[src/rtl/seq_shift_unit_pkg.sv]
// Shared constants and types for the sequential shift/rotate unit.
package seq_shift_unit_pkg;

    localparam int unsigned WIDTH = 8;
    localparam int unsigned AMT_W = 3;

    localparam logic [1:0] MODE_LOGIC = 2'b00;
    localparam logic [1:0] MODE_ARITH = 2'b01;
    localparam logic [1:0] MODE_ROT   = 2'b10;

    localparam logic DIR_LEFT  = 1'b0;
    localparam logic DIR_RIGHT = 1'b1;

    typedef enum logic [1:0] {
        StIdle  = 2'd0,
        StShift = 2'd1,
        StDone  = 2'd2
    } state_e;

endpackage

[src/rtl/seq_shift_unit_if.sv]
// Start/busy/done handshake plus operand and result lines of the shift unit.
interface seq_shift_unit_if;
    import seq_shift_unit_pkg::*;

    logic             start;
    logic [WIDTH-1:0] d;
    logic [AMT_W-1:0] amount;
    logic             control;
    logic [1:0]       mode;
    logic [WIDTH-1:0] q;
    logic             carry;
    logic             busy;
    logic             done;

    modport master (
        output start, d, amount, control, mode,
        input  q, carry, busy, done
    );

    modport slave (
        input  start, d, amount, control, mode,
        output q, carry, busy, done
    );

endinterface

[src/rtl/seq_shift_unit_shift_step.sv]
// One single-bit shift/rotate step; out_bit is the bit leaving (or wrapping) the word.
module shift_step
    import seq_shift_unit_pkg::*;
(
    input  logic [WIDTH-1:0] q,
    input  logic             control,
    input  logic [1:0]       mode,
    output logic [WIDTH-1:0] q_next,
    output logic             out_bit
);

    always_comb begin
        q_next  = q;
        out_bit = 1'b0;
        if (control == DIR_LEFT) begin
            out_bit = q[WIDTH-1];
            // Arithmetic left is the same as logical left.
            if (mode == MODE_ROT) q_next = {q[WIDTH-2:0], q[WIDTH-1]};
            else                  q_next = {q[WIDTH-2:0], 1'b0};
        end else begin
            out_bit = q[0];
            case (mode)
                MODE_ROT:   q_next = {q[0], q[WIDTH-1:1]};
                MODE_ARITH: q_next = {q[WIDTH-1], q[WIDTH-1:1]};
                default:    q_next = {1'b0, q[WIDTH-1:1]};
            endcase
        end
    end

endmodule

[src/rtl/seq_shift_unit.sv]
// Multi-cycle 8-bit shift/rotate unit: one bit per clock, start/busy/done handshake.
module seq_shift_unit
    import seq_shift_unit_pkg::*;
#(
    parameter int unsigned n = WIDTH
) (
    input  logic             clk,
    input  logic             reset,
    seq_shift_unit_if.slave  bus
);

    state_e           state_q, state_d;
    logic [n-1:0]     result_q, result_d;
    logic             carry_q, carry_d;
    logic [AMT_W-1:0] count_q, count_d;
    logic             control_q, control_d;
    logic [1:0]       mode_q, mode_d;

    logic [n-1:0]     step_q;
    logic             step_bit;

    shift_step u_step (
        .q       (result_q),
        .control (control_q),
        .mode    (mode_q),
        .q_next  (step_q),
        .out_bit (step_bit)
    );

    always_ff @(posedge clk or posedge reset) begin
        if (reset) begin
            state_q   <= StIdle;
            result_q  <= '0;
            carry_q   <= 1'b0;
            count_q   <= '0;
            control_q <= DIR_LEFT;
            mode_q    <= MODE_LOGIC;
        end else begin
            state_q   <= state_d;
            result_q  <= result_d;
            carry_q   <= carry_d;
            count_q   <= count_d;
            control_q <= control_d;
            mode_q    <= mode_d;
        end
    end

    always_comb begin
        state_d   = state_q;
        result_d  = result_q;
        carry_d   = carry_q;
        count_d   = count_q;
        control_d = control_q;
        mode_d    = mode_q;
        unique case (state_q)
            StIdle: begin
                if (bus.start) begin
                    result_d  = bus.d;
                    carry_d   = 1'b0;
                    count_d   = bus.amount;
                    control_d = bus.control;
                    mode_d    = bus.mode;
                    state_d   = (bus.amount != '0) ? StShift : StDone;
                end
            end
            StShift: begin
                result_d = step_q;
                carry_d  = step_bit;
                count_d  = count_q - AMT_W'(1);
                if (count_q == AMT_W'(1)) state_d = StDone;
            end
            StDone:  state_d = StIdle;
            default: state_d = StIdle;
        endcase
    end

    // Outputs decode straight from flops; nothing combinational from the inputs.
    assign bus.q     = result_q;
    assign bus.carry = carry_q;
    assign bus.busy  = (state_q != StIdle);
    assign bus.done  = (state_q == StDone);

endmodule
[src/flat_wrapper.sv]
// flat-port wrapper written by rule: the top's interface ports become plain ports
module seq_shift_unit_flat import seq_shift_unit_pkg::*;
#(
    parameter int unsigned n = WIDTH
)
  (clk, reset, bus_start, bus_d, bus_amount, bus_control, bus_mode, bus_q, bus_carry, bus_busy, bus_done);
  seq_shift_unit_if bus_i ();
  input  logic clk;
  input  logic reset;
  input wire logic [$bits(bus_i.start)-1:0] bus_start;
  input wire logic [$bits(bus_i.d)-1:0] bus_d;
  input wire logic [$bits(bus_i.amount)-1:0] bus_amount;
  input wire logic [$bits(bus_i.control)-1:0] bus_control;
  input wire logic [$bits(bus_i.mode)-1:0] bus_mode;
  output wire logic [$bits(bus_i.q)-1:0] bus_q;
  output wire logic [$bits(bus_i.carry)-1:0] bus_carry;
  output wire logic [$bits(bus_i.busy)-1:0] bus_busy;
  output wire logic [$bits(bus_i.done)-1:0] bus_done;
  assign bus_i.start = bus_start;
  assign bus_i.d = bus_d;
  assign bus_i.amount = bus_amount;
  assign bus_i.control = bus_control;
  assign bus_i.mode = bus_mode;
  assign bus_q = bus_i.q;
  assign bus_carry = bus_i.carry;
  assign bus_busy = bus_i.busy;
  assign bus_done = bus_i.done;
  seq_shift_unit #(.n(n)) u_core (.clk(clk), .reset(reset), .bus(bus_i));
endmodule
[config.mk]
export PLATFORM = asap7
export DESIGN_NAME = seq_shift_unit_flat
export DESIGN_NICKNAME = d
export VERILOG_FILES = /design/src/rtl/seq_shift_unit_pkg.sv /design/src/rtl/seq_shift_unit_if.sv /design/src/rtl/seq_shift_unit_shift_step.sv /design/src/rtl/seq_shift_unit.sv /design/src/flat_wrapper.sv
export SDC_FILE = /design/constraint.sdc
export NUM_CORES = 1
export LEC_CHECK = 0
export BUFFER_PORTS_ARGS = -buffer_cell BUFx2_ASAP7_75t_R
export CAP_MARGIN = 20
export CORE_UTILIZATION = 25
export CORNER = BC
export CTS_BUF_LIST = BUFx4_ASAP7_75t_R
export DETAILED_ROUTE_END_ITERATION = 7
export GPL_TIMING_DRIVEN = 0
export PLACE_DENSITY = 0.44
export SLEW_MARGIN = 40
export SYNTH_ARGS = -nofsm -noshare
export SYNTH_HDL_FRONTEND = slang
export SYNTH_SLANG_ARGS = --single-unit
export TNS_END_PERCENT = 10
[constraint.sdc]
# times in ps, capacitances in fF
create_clock -name clk -period 180 [get_ports clk]
set_input_delay 9 -clock clk [delete_from_list [all_inputs] [get_ports clk]]
set_output_delay 9 -clock clk [all_outputs]
set_load 0.5 [all_outputs]
[asap7_excerpts/config.mk]
# Some lines of asap7/config.mk
# The design's config.mk overrides what is set with ?=.
export DONT_USE_CELLS          = *x1p*_ASAP7* *xp*_ASAP7*
export DONT_USE_CELLS          += SDF* ICG*
export IO_PLACER_H             ?= M4
export IO_PLACER_V             ?= M5
export PLACE_DENSITY ?= 0.60
export MIN_ROUTING_LAYER       ?= M2
export MIN_CLK_ROUTING_LAYER   ?= M4
export MAX_ROUTING_LAYER       ?= M7
[asap7_excerpts/tech.lef]
# Some lines of asap7/lef/asap7_tech_1x_201209.lef
LAYER M2
  TYPE ROUTING ;
  DIRECTION HORIZONTAL ;
  WIDTH 0.018 ;
  PITCH 0.045 0.036 ;
END M2
LAYER M3
  TYPE ROUTING ;
  DIRECTION VERTICAL ;
  PITCH 0.036 ;
  WIDTH 0.018 ;
END M3
LAYER M4
  TYPE ROUTING ;
  DIRECTION HORIZONTAL ;
  PITCH 0.048 ;
  WIDTH 0.024 ;
END M4
LAYER M5
  TYPE ROUTING ;
  DIRECTION VERTICAL ;
  PITCH 0.048 ;
  WIDTH 0.024 ;
END M5
LAYER M6
  TYPE ROUTING ;
  DIRECTION HORIZONTAL ;
  PITCH 0.064 ;
  WIDTH 0.032 ;
END M6
LAYER M7
  TYPE ROUTING ;
  DIRECTION VERTICAL ;
  PITCH 0.064 ;
  WIDTH 0.032 ;
  TYPE ROUTING ;
  DIRECTION VERTICAL ;
END M7
# Some lines of asap7/lef/asap7sc7p5t_28_R_1x_220121a.lef
SITE asap7sc7p5t
  CLASS CORE ;
  SIZE 0.054 BY 0.270 ;
END asap7sc7p5t
[asap7_excerpts/setRC.tcl]
# Some lines of asap7/setRC.tcl
# Resistance in kohm and capacitance in fF, per um of wire. Final timing uses extracted values instead.
set_layer_rc -layer M2 -resistance 4.62311E-02 -capacitance 1.84542E-01
set_layer_rc -layer M3 -resistance 3.63251E-02 -capacitance 1.53955E-01
set_layer_rc -layer M4 -resistance 2.03083E-02 -capacitance 1.89434E-01
set_layer_rc -layer M5 -resistance 1.93005E-02 -capacitance 1.71593E-01
set_layer_rc -layer M6 -resistance 1.18619E-02 -capacitance 1.76146E-01
set_layer_rc -layer M7 -resistance 1.25311E-02 -capacitance 1.47030E-01
set_wire_rc -signal -resistance 3.23151E-02 -capacitance 1.73323E-01
set_wire_rc -clock -resistance 5.13971E-02 -capacitance 1.44549E-01
[asap7_excerpts/cells.lib]
/* Parts of the Liberty data used for synthesis and timing (excerpt, values as in the source). It
   holds, for a selection of cell families, the type with the most instances after synthesis of run
   1. Some cells of the worst setup path after layout of run 1 are included. Some of that path's
   arcs have their delay table, with only the index points near the path's slews and loads. The
   other tables are samples, cut to their first index points. All files have the units and
   conditions of the first. Everything else is left out. */
/* asap7/lib/NLDM/asap7sc7p5t_INVBUF_RVT_FF_nldm_220122.lib.gz */
library (asap7sc7p5t_INVBUF_RVT_FF_nldm_211120) {
  delay_model : table_lookup;
  capacitive_load_unit (1,ff);
  leakage_power_unit : "1pW";
  time_unit : "1ps";
  voltage_unit : "1V";
  nom_temperature : 0;
  nom_voltage : 0.77;
  operating_conditions (PVT_0P77V_0C) {
    process : 1;
    temperature : 0;
    voltage : 0.77;
  }
  lu_table_template (delay_template_7x7_x1) {
    variable_1 : input_net_transition;
    variable_2 : total_output_net_capacitance;
  }
  cell (BUFx2_ASAP7_75t_R) {
    area : 0.0729;
    pin (Y) {
      direction : output;
      function : "A";
      max_capacitance : 92.16;
      timing () {
        related_pin : "A";
        timing_sense : positive_unate;
        timing_type : combinational;
        cell_rise (delay_template_7x7_x1) {
          index_1 ("5, 10, 20, 40");
          index_2 ("1.44, 2.88");
          values ( \
            "12.833, 15.1458", \
            "14.375, 16.6819", \
            "17.1077, 19.4002", \
            "20.8177, 23.184" \
          );
        }
        cell_fall (delay_template_7x7_x1) {
          index_1 ("40, 80");
          index_2 ("5.76, 11.52, 23.04");
          values ( \
            "29.1814, 36.1697, 49.6531", \
            "36.0939, 43.2757, 56.7233" \
          );
        }
      }
    }
    pin (A) {
      direction : input;
      capacitance : 0.577042;
      rise_capacitance : 0.577042;
      fall_capacitance : 0.576706;
    }
  }
  cell (INVx1_ASAP7_75t_R) {
    area : 0.04374;
    leakage_power () {
      value : 32.6162;
    }
    pin (Y) {
      direction : output;
      function : "!A";
      max_capacitance : 46.08;
    }
    pin (A) {
      direction : input;
      capacitance : 0.683716;
      rise_capacitance : 0.683678;
      fall_capacitance : 0.683716;
    }
  }
}
/* asap7/lib/NLDM/asap7sc7p5t_SIMPLE_RVT_FF_nldm_211120.lib.gz */
library (asap7sc7p5t_SIMPLE_RVT_FF_nldm_250407) {
  lu_table_template (delay_template_7x7) {
    variable_1 : input_net_transition;
    variable_2 : total_output_net_capacitance;
  }
  cell (NAND2x1_ASAP7_75t_R) {
    area : 0.08748;
    cell_leakage_power : 73.0228;
    leakage_power () {
      value : 73.0228;
    }
    pin (Y) {
      direction : output;
      function : "(!A) + (!B)";
      max_capacitance : 46.08;
      timing () {
        related_pin : "B";
        timing_sense : negative_unate;
        timing_type : combinational;
        cell_rise (delay_template_7x7) {
          index_1 ("10, 20, 40, 80");
          index_2 ("0.72, 1.44");
          values ( \
            "7.80387, 9.91639", \
            "10.0462, 12.84", \
            "13.3297, 16.99", \
            "18.2496, 23.0692" \
          );
        }
      }
    }
    pin (A) {
      direction : input;
      capacitance : 1.07898;
      rise_capacitance : 1.07898;
      fall_capacitance : 1.04531;
    }
    pin (B) {
      direction : input;
      capacitance : 1.08055;
      rise_capacitance : 1.07894;
      fall_capacitance : 1.08055;
    }
  }
}
/* asap7/lib/NLDM/asap7sc7p5t_SEQ_RVT_FF_nldm_220123.lib */
library (asap7sc7p5t_SEQ_RVT_FF_nldm_220123) {
  lu_table_template (delay_template_7x7) {
    variable_1 : input_net_transition;
    variable_2 : total_output_net_capacitance;
  }
  power_lut_template (passive_power_template_7x1) {
    variable_1 : input_transition_time;
  }
  cell (DFFASRHQNx1_ASAP7_75t_R) {
    area : 0.37908;
    leakage_power () {
      value : 190.671;
    }
    pin (QN) {
      direction : output;
      function : "IQN";
      max_capacitance : 46.08;
      timing () {
        related_pin : "CLK";
        timing_sense : non_unate;
        timing_type : rising_edge;
        cell_fall (delay_template_7x7) {
          index_1 ("10, 20, 40");
          index_2 ("5.76, 11.52");
          values ( \
            "57.9249, 73.4601", \
            "60.73, 76.2625", \
            "64.8754, 80.4174" \
          );
        }
      }
    }
    pin (CLK) {
      direction : input;
      capacitance : 0.503152;
      rise_capacitance : 0.503152;
      fall_capacitance : 0.502958;
      internal_power () {
        when : "(!D * !RESETN * !SETN * !QN)";
        rise_power (passive_power_template_7x1) {
          index_1 ("5, 10");
          values ( \
            "0.3345, 0.32966" \
          );
        }
      }
    }
    pin (D) {
      direction : input;
      capacitance : 0.623429;
      rise_capacitance : 0.623429;
      fall_capacitance : 0.620511;
    }
    pin (RESETN) {
      direction : input;
      capacitance : 0.802909;
      rise_capacitance : 0.802909;
      fall_capacitance : 0.800303;
    }
    pin (SETN) {
      direction : input;
      capacitance : 1.16446;
      rise_capacitance : 1.16211;
      fall_capacitance : 1.16446;
    }
    ff (IQN,IQNN) {
      clear : "!SETN";
      clocked_on : "CLK";
      next_state : "!D";
      preset : "!RESETN";
    }
  }
}
* Yosys cells after proc, flatten, opt, wreduce, memory -nomap -nowiden
Index checks and enable logic that the tools add are counted.
Storage, ports and cells: flip-flop bits (word level) 17, memories 0, input port bits 17, bits in latches 0, output and inout port bits 11, ROM bits 0, bits in writable memories 0
Cells by class: multiplexer cells 14, order comparisons 0, bitwise logic cells 0, shifts and indexed selects 0, add/subtract/negate cells 1, div/mod/pow operators 0, $mul 0, reduce and logical (&&, ||, !) cells 8, eq/ne operators 8
Operators by type and width (number):
- 8-bit one-hot mux with 2 select lines | 2
- 8-bit 2-to-1 mux | 2
- 2-bit 2-to-1 mux | 3
- 3-bit one-hot mux with 2 select lines | 1
- 2-bit AND reduction | 3
- 2-bit by 1-bit equality test with 1-bit output (second input constant) | 2
- 2-bit equality test (second input constant) | 2
- 2-bit one-hot mux with 2 select lines | 1
- 2-bit nonzero test | 2
- 3-bit by 1-bit equality test with 1-bit output (second input constant) | 1
- 1-bit 2-to-1 mux | 3
- 3-bit 2-to-1 mux | 1
- 3-bit inequality test (second input constant) | 1
- 3-bit AND reduction | 1
- 3-bit nonzero test | 1
- 3-bit by 1-bit subtractor with 3-bit output (second input constant) | 1
- 2-bit zero test | 1
- 2-bit by 1-bit inequality test with 1-bit output (second input constant) | 1
- 2-bit inequality test (second input constant) | 1
- 1-bit one-hot mux with 2 select lines | 1

* Longest topological paths before layout
Gate-level depths: netlist of run 1.
depth in word-level cells 4, depth in mapped cells 6, gate-level depth less buffers 4

* Hierarchy
From an unflattened synthesis of run 1, not the netlist that was laid out.
Unflattened totals: cell total of the unflattened synthesis 123, area total of the unflattened synthesis 16.228 µm²
By module, submodules not included:
- seq_shift_unit | cells each 100, times used 1, area an instance 14.113 µm²
- shift_step | cells each 23, times used 1, area an instance 2.114 µm²

* Least setup slack after synthesis of run 1
No wires, ideal clock.
path kind flip-flop to flip-flop, start point reg u_core.state_q[0], end point reg u_core.result_q[0] (netlist: u_core.bus.q[0]), library setup time 15.4 ps, path slack 26.0 ps, arrival time 138.6 ps, cell stages (with the launch flop) 6, path through DFFASRHQNx1 -> INVx4 -> BUFx6f -> OA211x2 -> AO221x1 -> OAI21x1
On the way: longest elaborated chain between the ends 3, elaborated cells on any way between the ends 6
Ends and longest elaborated chain:
- start, declared | line seq_shift_unit.sv:12 | state_e state_q, state_d;
- start signal, assigned | line seq_shift_unit.sv:32 | state_q <= StIdle;
- start signal, assigned | line seq_shift_unit.sv:39 | state_q <= state_d;
- 2-bit by 1-bit equality test with 1-bit output or 2-bit zero test (tied branches) | line seq_shift_unit.sv:55 | unique case (state_q)
- 2-bit nonzero test (no line) or 2-bit inequality test (tied branches)
- 2-bit AND reduction (no line)
- end signal, assigned | line seq_shift_unit.sv:40 | result_q <= result_d;
- end, declared | line seq_shift_unit.sv:13 | logic [n-1:0] result_q, result_d;
Several ways; a longest one is shown, not always the timed one. A chain may end at the register's enable or synchronous reset.

* Final worst setup path of run 1
start point reg u_core.state_q[0], end point out bus_busy
On the way: longest elaborated chain between the ends 1
Ends and longest elaborated chain:
- 2-bit nonzero test | line seq_shift_unit.sv:80 | assign bus.busy = (state_q != StIdle);
- end, declared | line flat_wrapper.sv:17 | output wire logic [$bits(bus_i.busy)-1:0] bus_busy;
No other way between the ends.

* Cells and area after synthesis of run 1, for the excerpt's cell types
Cells by type:
- DFFASRHQNx1 | number 17, total area 6.444 µm²
- INVx1 | number 15, total area 0.656 µm²
- NAND2x1 | number 14, total area 1.225 µm²
- BUFx2 | number 4, total area 0.292 µm²
- types not in the excerpt (20) | number 68, total area 7.232 µm²
- total | number 118, total area 15.848 µm²

* Worst setup path after layout of run 1, arc by arc
With extracted wires. A load is pins plus wire; the timer also models wire resistance, so a delay can differ from the table's value at that load.
Start of the path: path kind flip-flop to output port, clock arrival at the launching flip-flop 38.2 ps
Arc by arc:
- DFFASRHQNx1 | timing arc CLK to QN, edges rise to fall, wire delay to the input 0.0 ps, input slew 15.6 ps, load capacitance 6.81 fF, cell delay 61.9 ps, output arrival 100.1 ps
- BUFx2 | timing arc A to Y, edges fall to fall, wire delay to the input 0.9 ps, input slew 47.3 ps, load capacitance 9.31 fF, cell delay 34.4 ps, output arrival 135.4 ps
- NAND2x1 | timing arc B to Y, edges fall to rise, wire delay to the input 0.3 ps, input slew 28.4 ps, load capacitance 0.71 fF, cell delay 11.4 ps, output arrival 147.1 ps
- BUFx2 | timing arc A to Y, edges rise to rise, wire delay to the input 0.1 ps, input slew 14.6 ps, load capacitance 0.60 fF, cell delay 14.3 ps, output arrival 161.4 ps
At the end point: arrival time 161.5 ps, data required time 171.0 ps, path slack 9.5 ps

==> run_results.csv, run 1 <==
group,metric,value,unit
status,status,"complete, no violations",
routing,routed_via_density,5.470,
yosys,avgSynthCellArea,0.1343,um2
clock_tree,cts_root_buf,"BUFx4",
placed_design,dpl_cell_area,20.21,um2
timing,final.setup.tns,0,ps
clock_tree,cts_tree,"done",
routing,dr.pass1.iters,3,
global_routing,grt_usage,0.04952,
setup_path,crit_arrival,162,ps
timing,slew_violations,0,
setup_path,reg2reg_to,"u_core.bus.q[0]$_DFFE_PP0P_",
pwr,clockPowerShare,0.097,
timing,slew_headroom,0.6442,
finish,drive_above_1_share,0.4432,
clock_tree,clockBufferDepth,2,
floorplan,core-area,61.73,um2
finish,n_fill_cell,357,
yosys,syn_inst,118,
min_path,min_to,"u_core.state_q[0]$_DFFE_PP0P_",
clock_tree,clock_latency,38,ps
floorplan,die_x,9.962,um
pwr,internal_power,0.6412,mW
placed_design,port-buffer-count,27,
yosys,yosys_register_bits,17,
floorplan,start_util,0.2567,
setup_path,r2r-start,"u_core.state_q[0]$_DFFE_PP0P_",
setup_path,rrSetupSlack,10,ps
setup_path,crit_fanout,10,
global_routing,grt_first_pass_wirelength,614,um
placed_design,pre_cts_slack,10.90,ps
yosys,seq_area_frac_synth,0.4066,
floorplan,die_h,9.962,um
pwr,p_per_area,48450,nW/um2
setup_path,start_kind,"flip-flop",
clock_tree,path_clk_slew,16,ps
timing,fmax,5865,MHz
global_routing,grt_max_degree,18,
finish,nNetsFinal,194,
placed_design,place_congestion,0.5021,
pwr,power.switching,0.3965,mW
timing,finClkSkew,1.909,ps
min_path,holdPathStages,4,
routing,totalWireLength,383,um
routing,ant_nets,0,
routing,drtIter0Drc,21,
clock_tree,htree_levels,1,
pwr,ir_drop,5.600,mV
pwr,switching_share,0.3821,
setup_path,criticalPathCategory,"reg -> out",
yosys,yosysWarnings,1,
yosys,synth_area,15.85,um2
min_path,hp-start,"bus_amount[2]",
pwr,seqPwrFrac,0.308,
timing,setup_viol,0,
finish,stdcell_area,21.42,um2
pwr,p_leak,10.22,nW
global_routing,first_global_vias,1281,
placed_design,place_hpwl,280,um
clock_tree,clock_sinks,17,
timing,post-route-min-period,170.5,ps
clock_tree,cts_buffers,3,
yosys,synthDistinctLibCells,24,
timing,rsz0062_at_grt,"no",
timing,hold_viol_final,0,
min_path,holdCritPathClass,"in -> reg",
finish,area_growth,35.15,%
timing,worst_slack,9.501,ps
floorplan,dieArea,99.24,um2
setup_path,crit_required,171,ps
routing,vias,1280,
routing,drc,0,
timing,fin_crit_sh,0.9472,
timing,worst_slew_pin_slew,113.9,ps
setup_path,rr_worst_depth,5,
finish,diodes,0,
global_routing,grt-ovfl-total,0,
clock_tree,cts_setup_buffers,0,
floorplan,num_io_pins,28,
setup_path,endpoint_kind,"output port",
flow_run,cap_violations,0,
routing,avgRoutedWirePerCell,1.637,um
floorplan,num_rows,29,
pwr,combPwrFrac,0.595,
## final cells by class
type / instances / area (um2) / area share
tap: 58 / 1.691 / 0.07897
tie: 17 / 0.7436 / 0.03472
inverter: 16 / 0.7436 / 0.03472
buffer: 8 / 1.079 / 0.05037
multi-input combinational: 76 / 7.538 / 0.3519
sequential: 17 / 6.444 / 0.3009
timing repair buffer: 38 / 2.770 / 0.1293
clock buffer: 4 / 0.4082 / 0.01906
## cells in the final DEF, fill, tap and decap left out, drive strengths merged
| cell | Yosys | final |
|---|---|---|
| OR3 | 1 | 1 |
| AO221 | 1 | 1 |
| AND3 | 12 | 12 |
| DFFASRHQN | 17 | 17 |
| OR4 | 2 | 2 |
| NAND2 | 14 | 14 |
| OA211 | 8 | 8 |
| OA21 | 13 | 13 |
| OAI22 | 1 | 1 |
| AOI21 | 1 | 1 |
| AO32 | 2 | 2 |
| AO21 | 13 | 13 |
| BUF | 8 | 50 |
| TIEHI | 1 | 17 |
| AO22 | 1 | 1 |
| INV | 16 | 16 |
| OAI21 | 4 | 4 |
| OR2 | 1 | 1 |
| NOR2 | 2 | 2 |
## power groups by stage
stage               clock, mW  combinational (mW)  sequential (mW)
floorplan                   0               0.510            0.313
global placement            0               0.617            0.323
detailed placement          0               0.617            0.324
CTS                     0.103               0.623            0.320
global route            0.107               0.651            0.324
finish                  0.100               0.618            0.319
## cell usage after synthesis, drive strengths merged
cell | number | area [um2]
DFFASRHQN | 17 | 6.444
INV | 16 | 0.7436
NAND2 | 14 | 1.225
AO21 | 13 | 1.210
OA21 | 13 | 1.327
AND3 | 12 | 1.050
BUF | 8 | 1.079
OA211 | 8 | 0.9331
OAI21 | 4 | 0.4666
AO32 | 2 | 0.2333
NOR2 | 2 | 0.1750
OR4 | 2 | 0.2041
AO221 | 1 | 0.1458
AO22 | 1 | 0.1312
AOI21 | 1 | 0.1166
OAI22 | 1 | 0.1458
OR2 | 1 | 0.08748
OR3 | 1 | 0.08748
TIEHI | 1 | 0.04374
## routing by layer
layer	part of all wire	vias up	wire length (um)	track usage
M3	0.47	48	180	0.09918
M2	0.44	712	169	0.1102
M4	0.050	16	19	0.01520
M7	0	-	0	0
M5	0.034	0	13	0.01585
M6	0	0	0	0
M1	-	504	-	-
## flip-flops by register name, indices dropped and copies added, names as in the netlist
| register | count |
|---|---|
| u_core.bus.carry | 1 |
| u_core.bus.q | 8 |
| u_core.control_q | 1 |
| u_core.count_q | 3 |
| u_core.mode_q | 2 |
| u_core.state_q | 2 |
## worst max-delay path, stage by stage (launching register included)
cell and delay, ps:
DFFASRHQNx1 62, BUFx2 34, NAND2x1 11, BUFx2 14
## metrics by stage
step                std cells  hold slack (ps)  power [mW]    util
floorplan                 134            11.92      0.8236       -
global route              234            4.161       1.082  0.3470
finish                    234            3.297       1.038  0.3470
CTS                       234            3.398       1.047  0.3470
detailed placement        219            25.54      0.9407  0.3274
global placement          219            25.41      0.9396  0.3274
## repair_timing
action,in CTS,in global routing
hold buffers,11,0
endpoints found under the hold margin,23,0
resized for setup,0,0
## kinds of logic after synthesis
| kind of cell | Yosys count | synth area share |
|---|---|---|
| other | 1 | 0.002760 |
| buffers and inverters | 24 | 0.1150 |
| and+or+nand+nor | 32 | 0.1785 |
| DFF | 17 | 0.4066 |
| AOI/OAI and AO/OA | 44 | 0.2971 |
## worst max-delay path by stage
stage / from / endpoint / slack [ps] / cells past startpoint
finish: u_core.state_q[0]$_DFFE_PP0P_ / bus_busy / 10 / 3
global route: u_core.state_q[0]$_DFFE_PP0P_ / bus_busy / 3 / 3
CTS: u_core.state_q[0]$_DFFE_PP0P_ / bus_busy / 8 / 3
detailed placement: u_core.state_q[0]$_DFFE_PP0P_ / u_core.bus.q[0]$_DFFE_PP0P_ / 11 / 5
global placement: u_core.state_q[0]$_DFFE_PP0P_ / u_core.bus.q[0]$_DFFE_PP0P_ / 12 / 5
floorplan: u_core.state_q[0]$_DFFE_PP0P_ / u_core.bus.q[0]$_DFFE_PP0P_ / 26 / 5
Note: power is estimated with default switching activity, not from simulation.
==> run 2: changes to the inputs <==
Settings changed: CELL_PAD_IN_SITES_DETAIL_PLACEMENT from default to 1, CELL_PAD_IN_SITES_GLOBAL_PLACEMENT from default to 1, CTS_BUF_LIST BUFx4_ASAP7_75t_R to BUFx8_ASAP7_75t_R BUFx16f_ASAP7_75t_R, PLACE_DENSITY 0.44 to 0.52.
==> run 2 against run 1 <==
Clock power rose by 32%. Sequential cell count did not move. Sequential power is essentially flat. Utilization down 0.54 points. Largest power group unchanged.
==> run_results.csv, run 2 (same netlist as run 1, synthesis figures left out) <==
group,metric,value,unit
routing,vias,1282,
finish,post-route-util,0.3415,
setup_path,cp_slowest_cell,"DFFASRHQNx1",
timing,rsz0062_at_grt,"no",
pwr,p_leak,10.10,nW
finish,nNetsFinal,187,
setup_path,crit_fanout,10,
finish,final_cells,227,
floorplan,num_rows,29,
setup_path,r2r-start,"u_core.state_q[0]$_DFFE_PP0P_",
routing,ant_nets,0,
floorplan,num_io_pins,28,
timing,worst_hold_slack,0.3219,ps
clock_tree,htree_levels,1,
routing,drc,0,
finish,diodes,0,
timing,fin_crit_sh,0.9427,
global_routing,first_global_vias,1350,
clock_tree,clockBufferDepth,2,
floorplan,die_x,9.962,um
global_routing,grt_max_degree,18,
setup_path,crit_required,201,ps
timing,slew_violations,0,
routing,dr_wl_m4,24,um
finish,stdcell_area,21.08,um2
timing,post-route-min-period,169.7,ps
clock_tree,path_clk_slew,12,ps
status,status,"complete, no violations",
timing,worst_slack,10.32,ps
placed_design,pre_cts_slack,11.59,ps
setup_path,crit_chain,"INVx4 > BUFx6f > OAI21x1 > AO221x1 > OAI21x1",
clock_tree,cts_tree,"done",
routing,drtIter0Drc,25,
routing,m2_length,169,um
setup_path,crit_path_frequent_cell,"OAI21x1",
finish,largest_reg_flops,8,
timing,setup_viol,0,
timing,slew_headroom,0.6429,
clock_tree,cts_buffers,3,
routing,route.m3.wl,209,um
setup_path,crit_arrival,190,ps
pwr,total_power,1.073,mW
setup_path,start_kind,"flip-flop",
routing,totalWireLength,417,um
setup_path,slowest_delay,61,ps
clock_tree,clock_sinks,17,
pwr,p_per_area,50900,nW/um2
setup_path,criticalPathCategory,"reg -> reg",
floorplan,dieArea,99.24,um2
finish,drive_above_1_share,0.4201,
floorplan,die_h,9.962,um
setup_path,endpoint_kind,"flip-flop",
finish,area_growth,33.03,%
clock_tree,cts_root_buf,"BUFx8",
timing,hold_viol_final,0,
placed_design,place_congestion,0.5203,
pwr,ir_drop,6.737,mV
placed_design,dp_cells,219,
timing,fmax,5893,MHz
finish,final_common_cell,"BUFx2",
global_routing,grt_usage,0.05291,
global_routing,grt_first_pass_wirelength,657,um
timing,finClkSkew,1.173,ps
timing,final.setup.tns,0,ps
placed_design,dpl_cell_area,20.21,um2
setup_path,rr_worst_depth,5,
clock_tree,post_cts_resized,0,
finish,final_cell_mix,"BUFx2 (35), DFFASRHQNx1 (17), TIEHIx1 (17), INVx1 (15), NAND2x1 (14)",
min_path,holdCritPathClass,"in -> async",
setup_path,reg2reg_to,"u_core.bus.q[0]$_DFFE_PP0P_",
clock_tree,clock_latency,34,ps
routing,dr.pass1.iters,4,
placed_design,place_hpwl,303.2,um
flow_run,cap_violations,0,
floorplan,start_util,0.2567,
placed_design,port-buffer-count,27,
timing,worst_slew_pin_slew,114.3,ps
routing,routed_via_density,5.648,
setup_path,rrSetupSlack,10,ps
floorplan,core-area,61.73,um2
routing,avgRoutedWirePerCell,1.837,um
global_routing,grt-ovfl-total,0,
-- run 2: worst max-delay path by stage --
stage,from,end,slack [ps],cells after the start
2_1_floorplan,u_core.state_q[0]$_DFFE_PP0P_,u_core.bus.q[0]$_DFFE_PP0P_,26,5
3_3_place_gp,u_core.state_q[0]$_DFFE_PP0P_,u_core.bus.q[0]$_DFFE_PP0P_,13,5
3_5_place_dp,u_core.state_q[0]$_DFFE_PP0P_,u_core.bus.q[0]$_DFFE_PP0P_,12,5
4_1_cts,u_core.state_q[0]$_DFFE_PP0P_,u_core.bus.q[0]$_DFFE_PP0P_,11,5
5_1_grt,u_core.state_q[0]$_DFFE_PP0P_,u_core.bus.q[0]$_DFFE_PP0P_,5,5
6_report,u_core.state_q[0]$_DFFE_PP0P_,u_core.bus.q[0]$_DFFE_PP0P_,10,5
-- run 2: repair_timing --
item / CTS / global route
setup buffers: 0 / 0
endpoints found under the hold margin: 4 / 0
endpoints found under the setup margin: 0 / 0
hold buffers: 4 / 0
-- run 2: critical path: cells and delay by family (launching register included) --
kind / cells / cell delay [ps]
flops: 1 / 61
compound gates: 3 / 58
buf+inv: 2 / 36
-- run 2: final cells by class --
type / instances / area, um2
Fill cell: 381 / 40.65
Multi-Input combinational cell: 76 / 7.538
Sequential cell: 17 / 6.444
Timing Repair Buffer: 31 / 2.260
Tap cell: 58 / 1.691
Buffer: 8 / 1.079
Inverter: 16 / 0.7436
Tie cell: 17 / 0.7436
Clock buffer: 3 / 0.5249
Clock inverter: 1 / 0.05832
-- run 2: routing by layer --
layer  vias up  part of all wire  global-route usage
M2         728              0.41              0.1145
M3          46              0.50              0.1099
M1         490                 -                   -
M7           -                 0                   0
M5           0             0.031             0.01371
M6           0                 0                   0
M4          18             0.058             0.01767
-- run 2: where the power goes --
| part | total, mW | internal [mW] | switching, mW |
|---|---|---|---|
| registers | 0.320 | 0.247 | 0.0734 |
| logic | 0.621 | 0.339 | 0.282 |
| clock network | 0.132 | 0.0774 | 0.0543 |
